[config.mk]
export PLATFORM = asap7
export DESIGN_NAME = ascii_display_scanner
export DESIGN_NICKNAME = d
export VERILOG_FILES = /design/src/rtl/ascii_display_scanner.sv
export SDC_FILE = /design/constraint.sdc
export NUM_CORES = 1
export LEC_CHECK = 0
export BUFFER_PORTS_ARGS = -buffer_cell BUFx2_ASAP7_75t_R
export CAP_MARGIN = 40
export CORE_ASPECT_RATIO = 2
export CORE_MARGIN = 2
export CORE_UTILIZATION = 40
export CORNER = WC
export DETAILED_ROUTE_END_ITERATION = 7
export PLACE_DENSITY = 0.58
export SLEW_MARGIN = 10
export SYNTH_ARGS = -nofsm -noshare
export SYNTH_HDL_FRONTEND = slang
export SYNTH_SLANG_ARGS = --single-unit
export TNS_END_PERCENT = 100
[constraint.sdc]
# times in ps, capacitances in fF
create_clock -name CLK -period 570 [get_ports CLK]
set_input_delay 28.5 -clock CLK [delete_from_list [all_inputs] [get_ports CLK]]
set_output_delay 28.5 -clock CLK [all_outputs]
set_load 3 [all_outputs]
[src/rtl/ascii_display_scanner.sv]
// Time-multiplexed scanner feeding one ASCII decoder: holds a DIGITS-entry
// character buffer, walks it one slot at a time and drives digit select plus ABI PWM.
module ascii_display_scanner #(
  parameter int DIGITS       = 8,
  parameter int PRESCALE     = 1000,
  parameter int BLANK_CYCLES = 4,
  parameter int STEP         = 66,
  localparam int AW          = (DIGITS > 1) ? $clog2(DIGITS) : 1
) (
  input  logic              CLK,
  input  logic              RST,
  input  logic              EN,
  input  logic              CLR,
  input  logic [3:0]        BRT,
  input  logic              WE,
  input  logic [AW-1:0]     WA,
  input  logic [6:0]        WD,
  output logic              WRDY,
  output logic              D0,
  output logic              D1,
  output logic              D2,
  output logic              D3,
  output logic              D4,
  output logic              D5,
  output logic              D6,
  output logic              ABI,
  output logic [DIGITS-1:0] DIG,
  output logic              FRM
);
  localparam int CW = (PRESCALE > 1) ? $clog2(PRESCALE) : 1;

  typedef enum logic [1:0] {S_CLEAR, S_IDLE, S_SCAN} state_t;

  state_t          state, state_nxt;
  logic [AW-1:0]   k, k_nxt;
  logic [AW-1:0]   idx, idx_nxt;
  logic [CW-1:0]   cnt, cnt_nxt;
  logic            clr_wr;
  logic            slot_start;
  logic            lit_nxt;
  logic [31:0]     cnt_ext;
  logic [6:0]      chr;
  logic [6:0]      buffer [DIGITS];

  assign WRDY = (state == S_IDLE || state == S_SCAN) && !CLR;
  assign {D6, D5, D4, D3, D2, D1, D0} = chr;

  always_comb begin
    state_nxt = state;
    k_nxt     = k;
    idx_nxt   = idx;
    cnt_nxt   = cnt;
    clr_wr    = 1'b0;
    if (CLR) begin
      state_nxt = S_CLEAR;
      k_nxt     = '0;
      idx_nxt   = '0;
      cnt_nxt   = '0;
    end else begin
      case (state)
        S_CLEAR: begin
          clr_wr = 1'b1;
          if (k == AW'(DIGITS - 1)) begin
            state_nxt = EN ? S_SCAN : S_IDLE;
            k_nxt     = '0;
          end else begin
            k_nxt = k + 1'b1;
          end
        end
        S_IDLE: begin
          if (EN) state_nxt = S_SCAN;
        end
        S_SCAN: begin
          if (!EN) begin
            state_nxt = S_IDLE;
            idx_nxt   = '0;
            cnt_nxt   = '0;
          end else if (cnt == CW'(PRESCALE - 1)) begin
            cnt_nxt = '0;
            idx_nxt = (idx == AW'(DIGITS - 1)) ? '0 : idx + 1'b1;
          end else begin
            cnt_nxt = cnt + 1'b1;
          end
        end
        default: state_nxt = S_CLEAR;
      endcase
    end
  end

  // Outputs are registered from next-state values so DIG/ABI/FRM switch together.
  assign slot_start = (state_nxt == S_SCAN) && (cnt_nxt == '0);
  assign cnt_ext    = 32'(cnt_nxt);
  assign lit_nxt    = (state_nxt == S_SCAN) && (cnt_ext >= 32'(BLANK_CYCLES)) &&
                      (cnt_ext < 32'(BLANK_CYCLES) + 32'(BRT) * 32'(STEP));

  always_ff @(posedge CLK or posedge RST) begin
    if (RST) begin
      state <= S_CLEAR;
      k     <= '0;
      idx   <= '0;
      cnt   <= '0;
      DIG   <= '0;
      chr   <= '0;
      ABI   <= 1'b0;
      FRM   <= 1'b0;
    end else begin
      state <= state_nxt;
      k     <= k_nxt;
      idx   <= idx_nxt;
      cnt   <= cnt_nxt;
      DIG   <= (state_nxt == S_SCAN) ? (DIGITS'(1) << idx_nxt) : '0;
      if (slot_start) chr <= buffer[idx_nxt];
      ABI   <= lit_nxt;
      FRM   <= slot_start && (idx_nxt == '0);
    end
  end

  // Buffer has no reset; CLEAR refills it with spaces before any scan.
  always_ff @(posedge CLK) begin
    if (clr_wr)
      buffer[k] <= 7'h20;
    else if (WE && WRDY && int'(WA) < DIGITS)
      buffer[WA] <= WD;
  end
endmodule

==> results.md, run 1 <==
- Total of warnings raised by yosys: 1
- TritonCTS clock tree: built
- Avg WL per Cell: between 2 and 2.5 um
- Final setup violation count: 8
- Post-layout instance count excluding filler cells: around 800
- DRC violation total after the first TritonRoute iteration: 93
- Total core area: between 150 and 200 sq um
- LEAKAGE: approximately 1000 nW
- Synthesized netlist cell count: 520
- Proportion of synthesized flip-flops having asynchronous set or reset: roughly two fifths
- Number of storage elements in the synthesis netlist: between 90 and 100
- Critical path's top delay family: simple AND/OR/NAND/NOR gates
- H-Tree Depth: 3
- Via count of the routed design: 4964
- FF/Latch Area: roughly 30 sq um
- Synth unique cells: between 40 and 50
- Final routed DRC violation total: 0
- Final non-filler cell area: 83.67 sq um
- Layout Skew: 7.193 ps
- Leading cell types by total area after synthesis: DFFHQNx1_ASAP7_75t_R, DFFASRHQNx1_ASAP7_75t_R, OA21x2_ASAP7_75t_R
- Setup crit start kind: flip-flop
- Largest stage delay on the critical path: 111 ps
- Top-area cell type share of the netlist area: a little under a quarter
- Global-route usage over all layers: under 10%
- Number of CTS-inserted buffers: 9
- Filler Cell Count: between 900 and 1000
- Fraction of final layout cells with drive strength greater than 1: between 40% and 50%
- Sequence of cells on the critical path: OR4x1, OR4x2, XNOR2x1, NAND2x2, INVx3, OR5x1, NOR3x2, BUFx6f, NOR2x2, AOI21x1
- Standard cell with the maximum stage delay on the critical path: DFFASRHQNx1_ASAP7_75t_R
- Setup repair after global routing missed its margin: yes
- Via count of the first global-routing pass: approximately 4600
- Placement row count: just under 70
- Maximum clock insertion buffer count: 2
- Placed Area: a little over 80 sq um
- Port-buffer cells: 36
- Pins over their slew limit: 0
- Fmax achieved: roughly 1700 MHz
- Overflow left after global routing: 0
- Detailed-placement wirelength estimate: ~1200 um
- Final weighted congestion in routability-driven placement: roughly 0.6
- Setup TNS: -50.41 ps
- Final critical path time including I/O delays and setup: about 580 ps
- Cell Area, Synth: around 70 sq um
- Main synth FF type: DFFHQNx1_ASAP7_75t_R
- Area growth from synthesis to final layout: 19.99%
- Clock insertion delay at the later pin of the skew report: 97 ps
- Inst Count DP: 756
- Effective utilization at floorplan: 41.13%
- Critical Path End Type: flip-flop
- Share of the synthesized netlist area taken by xor and xnor gates: under 10%
- Multi-input combinational cell area: roughly 35 sq um
- Final Hold Viols: 0
- Worst min-delay path category: input port to asynchronous set/reset pin
- Overall routed net length: between 1500 and 2000 um
- Seq/Total Area, Yosys: ~42%
- Top cells by instance count after synthesis: NAND2x1_ASAP7_75t_R, INVx1_ASAP7_75t_R, OA21x2_ASAP7_75t_R
- Final critical-path setup slack: -11.48 ps
- Outcome: finished, violations left
- Failing checks: setup timing
- Critical Path RT: ~640 ps
- First-pass iteration count of the detailed router: 4
- Vias/cell: ~6.3
- Clock slew at reported path FFs: 43 ps
- Critical setup path kind: flip-flop to flip-flop
- P per Cell Area: 4461 mW/mm^2
- Num Clock Sinks: between 90 and 100
- Worst-margin pin slew: approximately 240 ps
- Mean Syn Cell Area: roughly 0.13 sq um
- Cell with the most instances after synthesis: NAND2x1_ASAP7_75t_R
- CP Buf/Inv Count: 2
- Floorplan die area: approximately 300 sq um
- Residual antenna-violating net count after detailed routing: 0
- Adder-cell share of the synthesized area: less than 1%
- I/O Pins: 37
- Cell taking the most area after synthesis: DFFHQNx1_ASAP7_75t_R
- Arrival time reported for the critical path endpoint: approximately 650 ps
- Clock tree root buffer cell: BUFx4_ASAP7_75t_R
- Worst VDD drop: between 0.001 and 0.0015 V
- Width of the die: ~13 um
- Wire length of the first global-routing pass: between 2000 and 2500 um
- Design Power: roughly 0.37 mW
- Largest family of logic cells by synthesized area: simple AND/OR/NAND/NOR gates
- Net count of the finished layout: about 660
- Maximum fanout count along the critical path: 5
- Total of max-cap violations: 0
- Y dimension of the die: approximately 23 um
- Area fraction in compound gates after synthesis: 23.42%
- Simple-gate share of the synthesized area: between 20% and 30%
- Number of inserted diodes: 0
- Maximum number of pins on one net before global-route repair: 36
- Remaining max-slew budget at the tightest pin: between 20% and 30%
- Share of the clock period used by the worst path after layout: 102.0%
area by class of cell:
cell class / instances / share of cell area (%)
Tie cell: 35 / 1.830
Tap cell: 136 / 4.740
Inverter: 66 / 3.572
Sequential cell: 91 / 35.37
Clock inverter: 5 / 0.5227
Clock buffer: 11 / 1.429
Timing Repair Buffer: 103 / 10.19
Multi-Input combinational cell: 337 / 42.34
what timing repair did:
item,in CTS,in global routing
setup endpoints to repair,11,11
setup buffers,6,2
hold buffers,3,1
resized for setup,7,6
endpoints found under the hold margin,40,1
pin swaps,4,9
report_power, final:
| group | switching [mW] | internal [mW] | leakage [nW] |
|---|---|---|---|
| clock | 0.0507 | 0.0331 | 27.1 |
| combinational | 0.0395 | 0.0593 | 727 |
| sequential | 0.0163 | 0.173 | 242 |
worst paths after layout:
path | start | end | slack (ps) | depth (start not counted)
worst min register to register | buffer[4][6] | buffer[4][6] | 96 | 2
worst min-delay path | RST | DIG[4] | 6 | 3
min in group CLK | CLR | k[1] | 11 | 4
worst max-delay path | cnt[5] | chr[6] | -11 | 10
worst max register to register | cnt[5] | chr[6] | -11 | 10
max in group asynchronous | RST | state[0] | 499 | 3
metrics by stage:
stage	hold WS (ps)	setup slack [ps]	utilization [%]
3_5_place_dp	89.18	-24.83	47.48
6_report	6.162	-11.48	49.36
5_1_grt	7.420	-27.03	49.36
3_3_place_gp	89.86	-16.13	47.48
2_1_floorplan	53.00	-37.80	-
4_1_cts	1.640	-6.958	49.11
kinds of logic after synthesis:
family	count (synthesis)
compound gates	142
xor+xnor	10
fa+ha+maj	3
buf+inv	91
flops	91
other cells	1
simple gates	182
routing by layer:
metal | vias to the layer above | wire (um) | global-route usage, %
M7 | - | 0 | 0
M6 | 0 | 0 | 0
M5 | 0 | 65 | 2.549
M4 | 35 | 71 | 1.318
M3 | 184 | 935 | 15.55
M2 | 2769 | 508 | 11.10
M1 | 1976 | - | -
sequential cells by signal, indices dropped and copies added (netlist names):
signal,flops
buffer,56
cnt,10
DIG,8
chr,7
idx,3
k,3
state,2
ABI,1
FRM,1
cell usage in the layout, fill, tap and decap left out, drive strengths merged:
master     instances
NOR3               2
NAND3              2
AND3              20
TIEHI             35
AO22               1
MAJ                3
AO221              8
DFFHQN            56
OAI22              5
AND5               1
OA22               3
OA31               2
OA211             13
INV               71
OR5                2
OR2                6
NOR2              15
NAND2             66
AOI21              5
AO21              27
OR3               28
AO31               5
DFFASRHQN         35
XNOR2              6
XOR2               4
AND2              25
OA21              62
OAI21              3
OR4                8
AND4               7
BUF              114
AOI221             2
AO32               6
worst reg2reg max path: stages, from the launching register on:
cell and delay [ps]:
DFFASRHQNx1_ASAP7_75t_R 111, OR4x1_ASAP7_75t_R 64, OR4x2_ASAP7_75t_R 85, XNOR2x1_ASAP7_75t_R 46, NAND2x2_ASAP7_75t_R 27, INVx3_ASAP7_75t_R 13
OR5x1_ASAP7_75t_R 90, NOR3x2_ASAP7_75t_R 42, BUFx6f_ASAP7_75t_R 40, NOR2x2_ASAP7_75t_R 15, AOI21x1_ASAP7_75t_R 20
Power figures use the tool's default switching activity.
==> inputs of run 2 (changes only) <==
--- a/config.mk
+++ b/config.mk
@@ -8,10 +8,12 @@
 export BUFFER_PORTS_ARGS = -buffer_cell BUFx2_ASAP7_75t_R
 export CAP_MARGIN = 40
 export CORE_ASPECT_RATIO = 2
-export CORE_MARGIN = 2
+export CORE_MARGIN = 1.2
 export CORE_UTILIZATION = 40
 export CORNER = WC
+export CTS_CLUSTER_SIZE = 20
 export DETAILED_ROUTE_END_ITERATION = 7
+export HOLD_SLACK_MARGIN = 12.0
 export PLACE_DENSITY = 0.58
 export SLEW_MARGIN = 10
 export SYNTH_ARGS = -nofsm -noshare
==> results.md, run 2 (synthesized netlist as in run 1, its figures left out) <==
- M3 layer usage reported by global route: 20.36% (+4.8 points)
- Port-buffer cells: 36 (unchanged)
- Flip-flop count of the largest register after layout: 56 (unchanged)
- Setup crit start kind: flip-flop
- Design internal power: 0.2785 mW (+4.8%)
- Clock insertion delay at the later pin of the skew report: 98 ps (+2 ps)
- Worst min-delay path category: input port to flip-flop
- Via count of the routed design: 4946 (-0.36%)
- Width of the die: 11.74 um (-12%)
- DRC violation total after the first TritonRoute iteration: 125 (+34%)
- Total of max-cap violations: 0 (unchanged)
- LEAKAGE: 992.4 nW (-0.39%)
- Detailed-placement wirelength estimate: 1226 um (-1.3%)
- Critical setup path kind: flip-flop to flip-flop
- Worst-margin pin slew: 133.4 ps (-102.7 ps)
- Design Power: 0.3888 mW (+4.1%)
- Number of CTS-inserted buffers: 9 (unchanged)
- Arrival time reported for the critical path endpoint: 661 ps (+13 ps)
- Area growth from synthesis to final layout: 21.03%
- Net count of the finished layout: 670 (+1.2%)
- First-pass iteration count of the detailed router: 3 (-1)
- Switching power: 0.1093 mW (+2.6%)
- Worst VDD drop: 0.001366 V (-3.2%)
- Critical Path RT: 638 ps (about the same)
- Clock slew at reported path FFs: 45 ps (+2 ps)
- Maximum number of pins on one net before global-route repair: 21 (-42%)
- Fmax achieved: 1686 MHz (-2.0%)
- M4 Usage GRT: 1.300% (-0.018 points)
- Clock network fraction of total power: 25.6% (+3.1 points)
- Largest stage delay on the critical path: 107 ps (-4 ps)
- Cell depth of the worst min-delay path: 3
- TritonCTS clock tree: built
- Register name with the most flops: buffer
- Sequential group share of total power: 48.9% (-2.0 points)
- Worst hold endpoint: buffer[4][5]
- Leading cell type in the layout, fill and taps excluded: BUFx2_ASAP7_75t_R
- Outcome: finished, violations left
- Final setup violation count: 9 (+1)
- I/O Pins: 37 (unchanged)
- H-Tree Depth: 3 (unchanged)
- Layout Skew: 7.833 ps (+0.6396 ps)
- M2 Track Usage GR: 13.97% (+2.9 points)
- FF-to-FF path depth: 11 (+1)
- Pins over their slew limit: 0 (unchanged)
- Switching fraction of total power: 28.10% (-0.42 points)
- Critical path's most frequent cell: BUFx3_ASAP7_75t_R
- Total core area: 170.5 sq um (+0.59%)
- Residual antenna-violating net count after detailed routing: 0 (unchanged)
- Top library cells by usage in the layout, fill and taps aside: BUFx2_ASAP7_75t_R, NAND2x1_ASAP7_75t_R, OA21x2_ASAP7_75t_R
- Final critical path time including I/O delays and setup: 593.1 ps (+11.66 ps)
- Global-route usage over all layers: 8.030% (+1.6 points)
- Fraction of final layout cells with drive strength greater than 1: 40.85% (+0.42 points)
- Overflow left after global routing: 0 (unchanged)
- Avg WL per Cell: 2.001 um (-0.76%)
- Y dimension of the die: 21.07 um (-7.1%)
- Standard cell with the maximum stage delay on the critical path: DFFASRHQNx1_ASAP7_75t_R
- Combinational share of power: 25.5% (-1.1 points)
- Endpoint of the worst-slack reg-to-reg timing path: chr[3]
- Maximum clock insertion buffer count: 2 (unchanged)
- Placement row count: 68 (unchanged)
- Sequence of cells on the critical path: BUFx3, OR5x1, BUFx3, OA31x2, OR3x1, INVx1, OR5x1, NOR3x2, BUFx6f, BUFx3, AOI21x1
- Via count of the first global-routing pass: 4786 (+4.5%)
- Filler Cell Count: 929 (-0.54%)
- Failing checks: setup timing
- Worst-case register-to-register setup slack: -23 ps (-12 ps)
- Maximum fanout count along the critical path: 8 (+3)
- Vias/cell: 6.245 (-1.4%)
- Hold path start: WD[5]
- Clock tree root buffer cell: BUFx4_ASAP7_75t_R
- Critical path's top delay family: simple AND/OR/NAND/NOR gates
- Busiest layer in global routing: M3
- Final Hold Viols: 0 (unchanged)
- Setup repair after global routing missed its margin: yes
- CP Buf/Inv Count: 5 (+3)
- Final critical-path setup slack: -23.13 ps (-11.66 ps)
- Wire length of the first global-routing pass: 2451 um (+1.2%)
- Remaining max-slew budget at the tightest pin: 58.32% (+32 points)
- Overall routed net length: 1585 um (+0.25%)
- Registers with the most flip-flops: buffer x56, cnt x10, DIG x8
- Startpoint of the worst register-to-register path: cnt[2]
- Final routed DRC violation total: 0 (unchanged)
- Final weighted congestion in routability-driven placement: 0.5497 (-5.8%)
- Num Clock Sinks: 91 (unchanged)
- Effective utilization at floorplan: 40.89% (-0.24 points)
- P per Cell Area: 4606 mW/mm^2 (+3.2%)
- Setup TNS: -160.2 ps (-109.8 ps)
- Number of inserted diodes: 0 (unchanged)
- Floorplan die area: 247.3 sq um (-18%)
- Critical Path End Type: flip-flop
- Share of the clock period used by the worst path after layout: 104.1% (+2.0 points)
## run 2: changes by cell type in the layout (fill, tap and decap cells not counted), sizes merged
cell and delta:
BUF +8, CKINVDC +1, INV -1
## run 2: tightest hold or removal path, delay by kind of cell
family	cells	cell delay [ps]
compound gates	1	43
buf+inv	1	23
simple gates	1	51
## run 2: repair_timing
item                                   in CTS  in global routing
hold buffers                               11                  2
pin swaps                                  11                  7
endpoints found under the hold margin      56                  8
gates resized for setup                     8                  1
setup endpoints to repair                  19                 19
setup buffers                               4                  1
## run 2: power groups by stage
stage	Combinational (mW)	Clock (mW)	Sequential [mW]
global route	0.105	0.105	0.192
finish	0.0991	0.0996	0.190
floorplan	0.0851	0	0.194
global placement	0.0967	0	0.195
detailed placement	0.0972	0	0.195
CTS	0.0990	0.101	0.190
## run 2: layout make-up
type,instances,area [sq um],share of cell area [%]
clock buffer,11,1.560,1.848
clock inverter,5,0.6998,0.8292
inverter,66,2.989,3.541
multi-input combinational,337,35.43,41.98
sequential,91,29.60,35.07
tap,136,3.966,4.699
tie,35,1.531,1.814
timing repair buffer,111,8.631,10.23
## run 2: routing by layer
layer | wire [um] | up-vias
M1 | - | 1993
M3 | 957 | 164
M6 | 0 | 0
M7 | 0 | -
M5 | 38 | 2
M4 | 70 | 34
M2 | 519 | 2753
## run 2: worst max path at each step
stage / depth (start not counted) / from / slack [ps] / to
2_1_floorplan: 9 / cnt[4] / -38 / FRM
3_3_place_gp: 9 / cnt[5] / -14 / chr[1]
3_5_place_dp: 10 / cnt[0] / -20 / chr[1]
4_1_cts: 11 / cnt[2] / -20 / chr[3]
5_1_grt: 11 / cnt[5] / -35 / chr[3]
6_report: 11 / cnt[2] / -23 / chr[3]
## run 2: stage by stage
| stage | hold slack [ps] | setup slack [ps] | instances | util, % | cell area, sq um |
|---|---|---|---|---|---|
| after CTS | 12.42 | -19.69 | 789 | 49.36 | 84.17 |
| final | 22.97 | -23.13 | 792 | 49.50 | 84.40 |
| after floorplan | 53.00 | -37.80 | 554 | - | 71.28 |
| after detailed placement | 71.28 | -20.00 | 758 | 47.12 | 80.35 |
| after global placement | 70.60 | -14.34 | 758 | 47.12 | 80.35 |
| after global routing | 17.75 | -35.27 | 792 | 49.50 | 84.40 |
==> inputs of run 3 (changes only) <==
--- a/config.mk
+++ b/config.mk
@@ -6,15 +6,15 @@
 export NUM_CORES = 1
 export LEC_CHECK = 0
 export BUFFER_PORTS_ARGS = -buffer_cell BUFx2_ASAP7_75t_R
-export CAP_MARGIN = 40
 export CORE_ASPECT_RATIO = 2
 export CORE_MARGIN = 1.2
-export CORE_UTILIZATION = 40
+export CORE_UTILIZATION = 55
 export CORNER = WC
+export CTS_BUF_LIST = BUFx4_ASAP7_75t_R
 export CTS_CLUSTER_SIZE = 20
 export DETAILED_ROUTE_END_ITERATION = 7
 export HOLD_SLACK_MARGIN = 12.0
-export PLACE_DENSITY = 0.58
+export PLACE_DENSITY = 0.75
 export SLEW_MARGIN = 10
 export SYNTH_ARGS = -nofsm -noshare
 export SYNTH_HDL_FRONTEND = slang
==> results.md, run 3 (synthesized netlist as in run 1, its figures left out) <==
- Final non-filler cell area: 83.09 sq um (-1.6%)
- Total core area: 123.5 sq um (-28%)
- Share of the clock period used by the worst path after layout: 103.6% (-0.45 points)
- Hold path start: WD[4]
- Via count of the first global-routing pass: 4823 (+0.77%)
- Placement row count: 58 (-15%)
- Net count of the finished layout: 665 (-0.75%)
- Overall routed net length: 1481 um (-6.6%)
- Worst-margin pin slew: 234.8 ps (+101.4 ps)
- Sequence of cells on the critical path: OR4x1, OR4x2, XNOR2x1, NAND2x2, INVx3, OR5x1, NOR3x2, BUFx6f, NOR2x1, AO21x1
- Top library cells by usage in the layout, fill and taps aside: BUFx2_ASAP7_75t_R, NAND2x1_ASAP7_75t_R, INVx1_ASAP7_75t_R
- TritonCTS clock tree: built
- P per Cell Area: 4446 mW/mm^2 (-3.5%)
- Final critical-path setup slack: -20.58 ps (+2.554 ps)
- Critical Path End Type: flip-flop
- Num Clock Sinks: 91 (unchanged)
- Fraction of final layout cells with drive strength greater than 1: 39.78% (-1.1 points)
- Setup crit start kind: flip-flop
- Width of the die: 10.36 um (-12%)
- Standard cell with the maximum stage delay on the critical path: DFFASRHQNx1_ASAP7_75t_R
- Number of inserted diodes: 0 (unchanged)
- Clock tree root buffer cell: BUFx4_ASAP7_75t_R
- Floorplan die area: 189.9 sq um (-23%)
- Flip-flop count of the largest register after layout: 56 (unchanged)
- Pins over their slew limit: 0 (unchanged)
- Overflow left after global routing: 0 (unchanged)
- Inst Count DP: 736 (-2.9%)
- H-Tree Depth: 3 (unchanged)
- Routed M2 length: 460 um (-11%)
- Layout Skew: 7.305 ps (-0.5275 ps)
- Fmax achieved: 1693 MHz (+0.43%)
- Post-layout instance count excluding filler cells: 767 (-3.2%)
- Wire length of the first global-routing pass: 2339 um (-4.6%)
- Remaining max-slew budget at the tightest pin: 26.63% (-32 points)
- Startpoint of the worst register-to-register path: cnt[2]
- I/O Pins: 37 (unchanged)
- LEAKAGE: 978.9 nW (-1.4%)
- Leading cell type in the layout, fill and taps excluded: BUFx2_ASAP7_75t_R
- Routed length on M4: 81 um (+16%)
- Number of CTS-inserted buffers: 9 (unchanged)
- Pre-CTS worst setup slack: -14.02 ps (+5.982 ps)
- DRC violation total after the first TritonRoute iteration: 88 (-30%)
- Critical setup path kind: flip-flop to flip-flop
- Worst min-delay path category: input port to flip-flop
- Final weighted congestion in routability-driven placement: 0.5910 (+7.5%)
- Port-buffer cells: 36 (unchanged)
- Residual antenna-violating net count after detailed routing: 0 (unchanged)
- Worst VDD drop: 0.001433 V (+4.9%)
- Clock slew at reported path FFs: 43 ps (-2 ps)
- Final setup violation count: 9 (unchanged)
- Final routed DRC violation total: 0 (unchanged)
- Largest stage delay on the critical path: 117 ps (+10 ps)
- Via count of the routed design: 5061 (+2.3%)
- Effective utilization at floorplan: 56.48% (+16 points)
- Avg WL per Cell: 1.931 um (-3.5%)
- Maximum number of pins on one net before global-route repair: 36 (+71%)
- Critical Path Start: cnt[2]
- Failing checks: setup timing
- Total of max-cap violations: 0 (unchanged)
- Global-route usage over all layers: 9.528% (+1.5 points)
- Final critical path time including I/O delays and setup: 590.6 ps (-2.554 ps)
- Detailed-placement wirelength estimate: 1144 um (-6.7%)
- Design Power: 0.3694 mW (-5.0%)
- Area growth from synthesis to final layout: 19.15%
- Registers with the most flip-flops: buffer x56, cnt x10, DIG x8
- Maximum fanout count along the critical path: 8 (unchanged)
- Outcome: finished, violations left
- Final-layout worst hold slack: 15.66 ps (-7.314 ps)
- Register name with the most flops: buffer
- Y dimension of the die: 18.32 um (-13%)
- Vias/cell: 6.598 (+5.7%)
- Setup repair after global routing missed its margin: yes
- First-pass iteration count of the detailed router: 4 (+1)
- Final Hold Viols: 0 (unchanged)
- Clock insertion delay at the later pin of the skew report: 96 ps (-3 ps)
- Critical Path RT: 661 ps (+23 ps)
- Placed Area: 79.91 sq um (-0.54%)
- Maximum clock insertion buffer count: 2 (unchanged)
- Arrival time reported for the critical path endpoint: 681 ps (+20 ps)
- M3 Wirelength: 891 um (-6.9%)
==> run 3: cell types whose count changed in the layout (fill, tap and decap cells not counted), sizes merged <==
cell / previous run / this run
INV: 70 / 73
BUF: 122 / 114
==> run 3: worst paths after layout <==
kind                                 to  slack, ps  cells past startpoint
min                        buffer[7][4]         16                      3
max in group asynchronous          k[0]        472                      4
min reg2reg                buffer[4][5]         96                      2
min in group asynchronous        DIG[7]         33                      4
max reg2reg                      chr[1]        -21                     10
max                              chr[1]        -21                     10
==> run 3: timing repair <==
| action | in CTS | in global routing |
|---|---|---|
| resized for setup | 4 | 1 |
| endpoints found under the setup margin | 9 | 10 |
| pin swaps | 5 | 5 |
| setup buffers | 4 | 2 |
| endpoints found under the hold margin | 61 | 0 |
| hold buffers | 8 | 0 |
| cloned | 1 | 0 |
==> run 3: power breakdown <==
part	internal [mW]	switching, mW
combinational	0.0590	0.0399
sequential	0.173	0.0165
clock	0.0276	0.0520
==> run 3: metal layers <==
metal	up-vias	track usage [%]	share of wire [%]
M1	1982	-	-
M2	2784	16.88	31
M3	254	23.84	60
M4	41	1.654	5.5
M5	0	2.954	3.2
M6	0	0	0
M7	-	0	0
==> run 3: critical path, delay by kind of cell, from the launching register on <==
family	cells	cell delay, ps
AND/OR/NAND/NOR	6	330
flip-flops	1	117
buffers and inverters	2	56
XOR/XNOR	1	46
AO/OA/AOI/OAI	1	36
==> run 3: per-stage QoR <==
stage | utilization, % | setup TNS [ps]
2_1_floorplan | - | -179.8
3_3_place_gp | 64.73 | -23.50
3_5_place_dp | 64.73 | -74.81
4_1_cts | 67.03 | -95.18
5_1_grt | 67.30 | -204.8
6_report | 67.30 | -137.4
==> run 3: area by class of cell <==
class	instances	area (sq um)
clock buffers	9	0.9185
clock inverters	7	0.8165
fillers	662	40.37
inverters	66	2.974
multi-input cells	337	35.39
flip-flops and latches	91	29.60
well taps	116	3.383
tie cells	35	1.531
repair buffers	105	8.442
repair inverters	1	0.04374
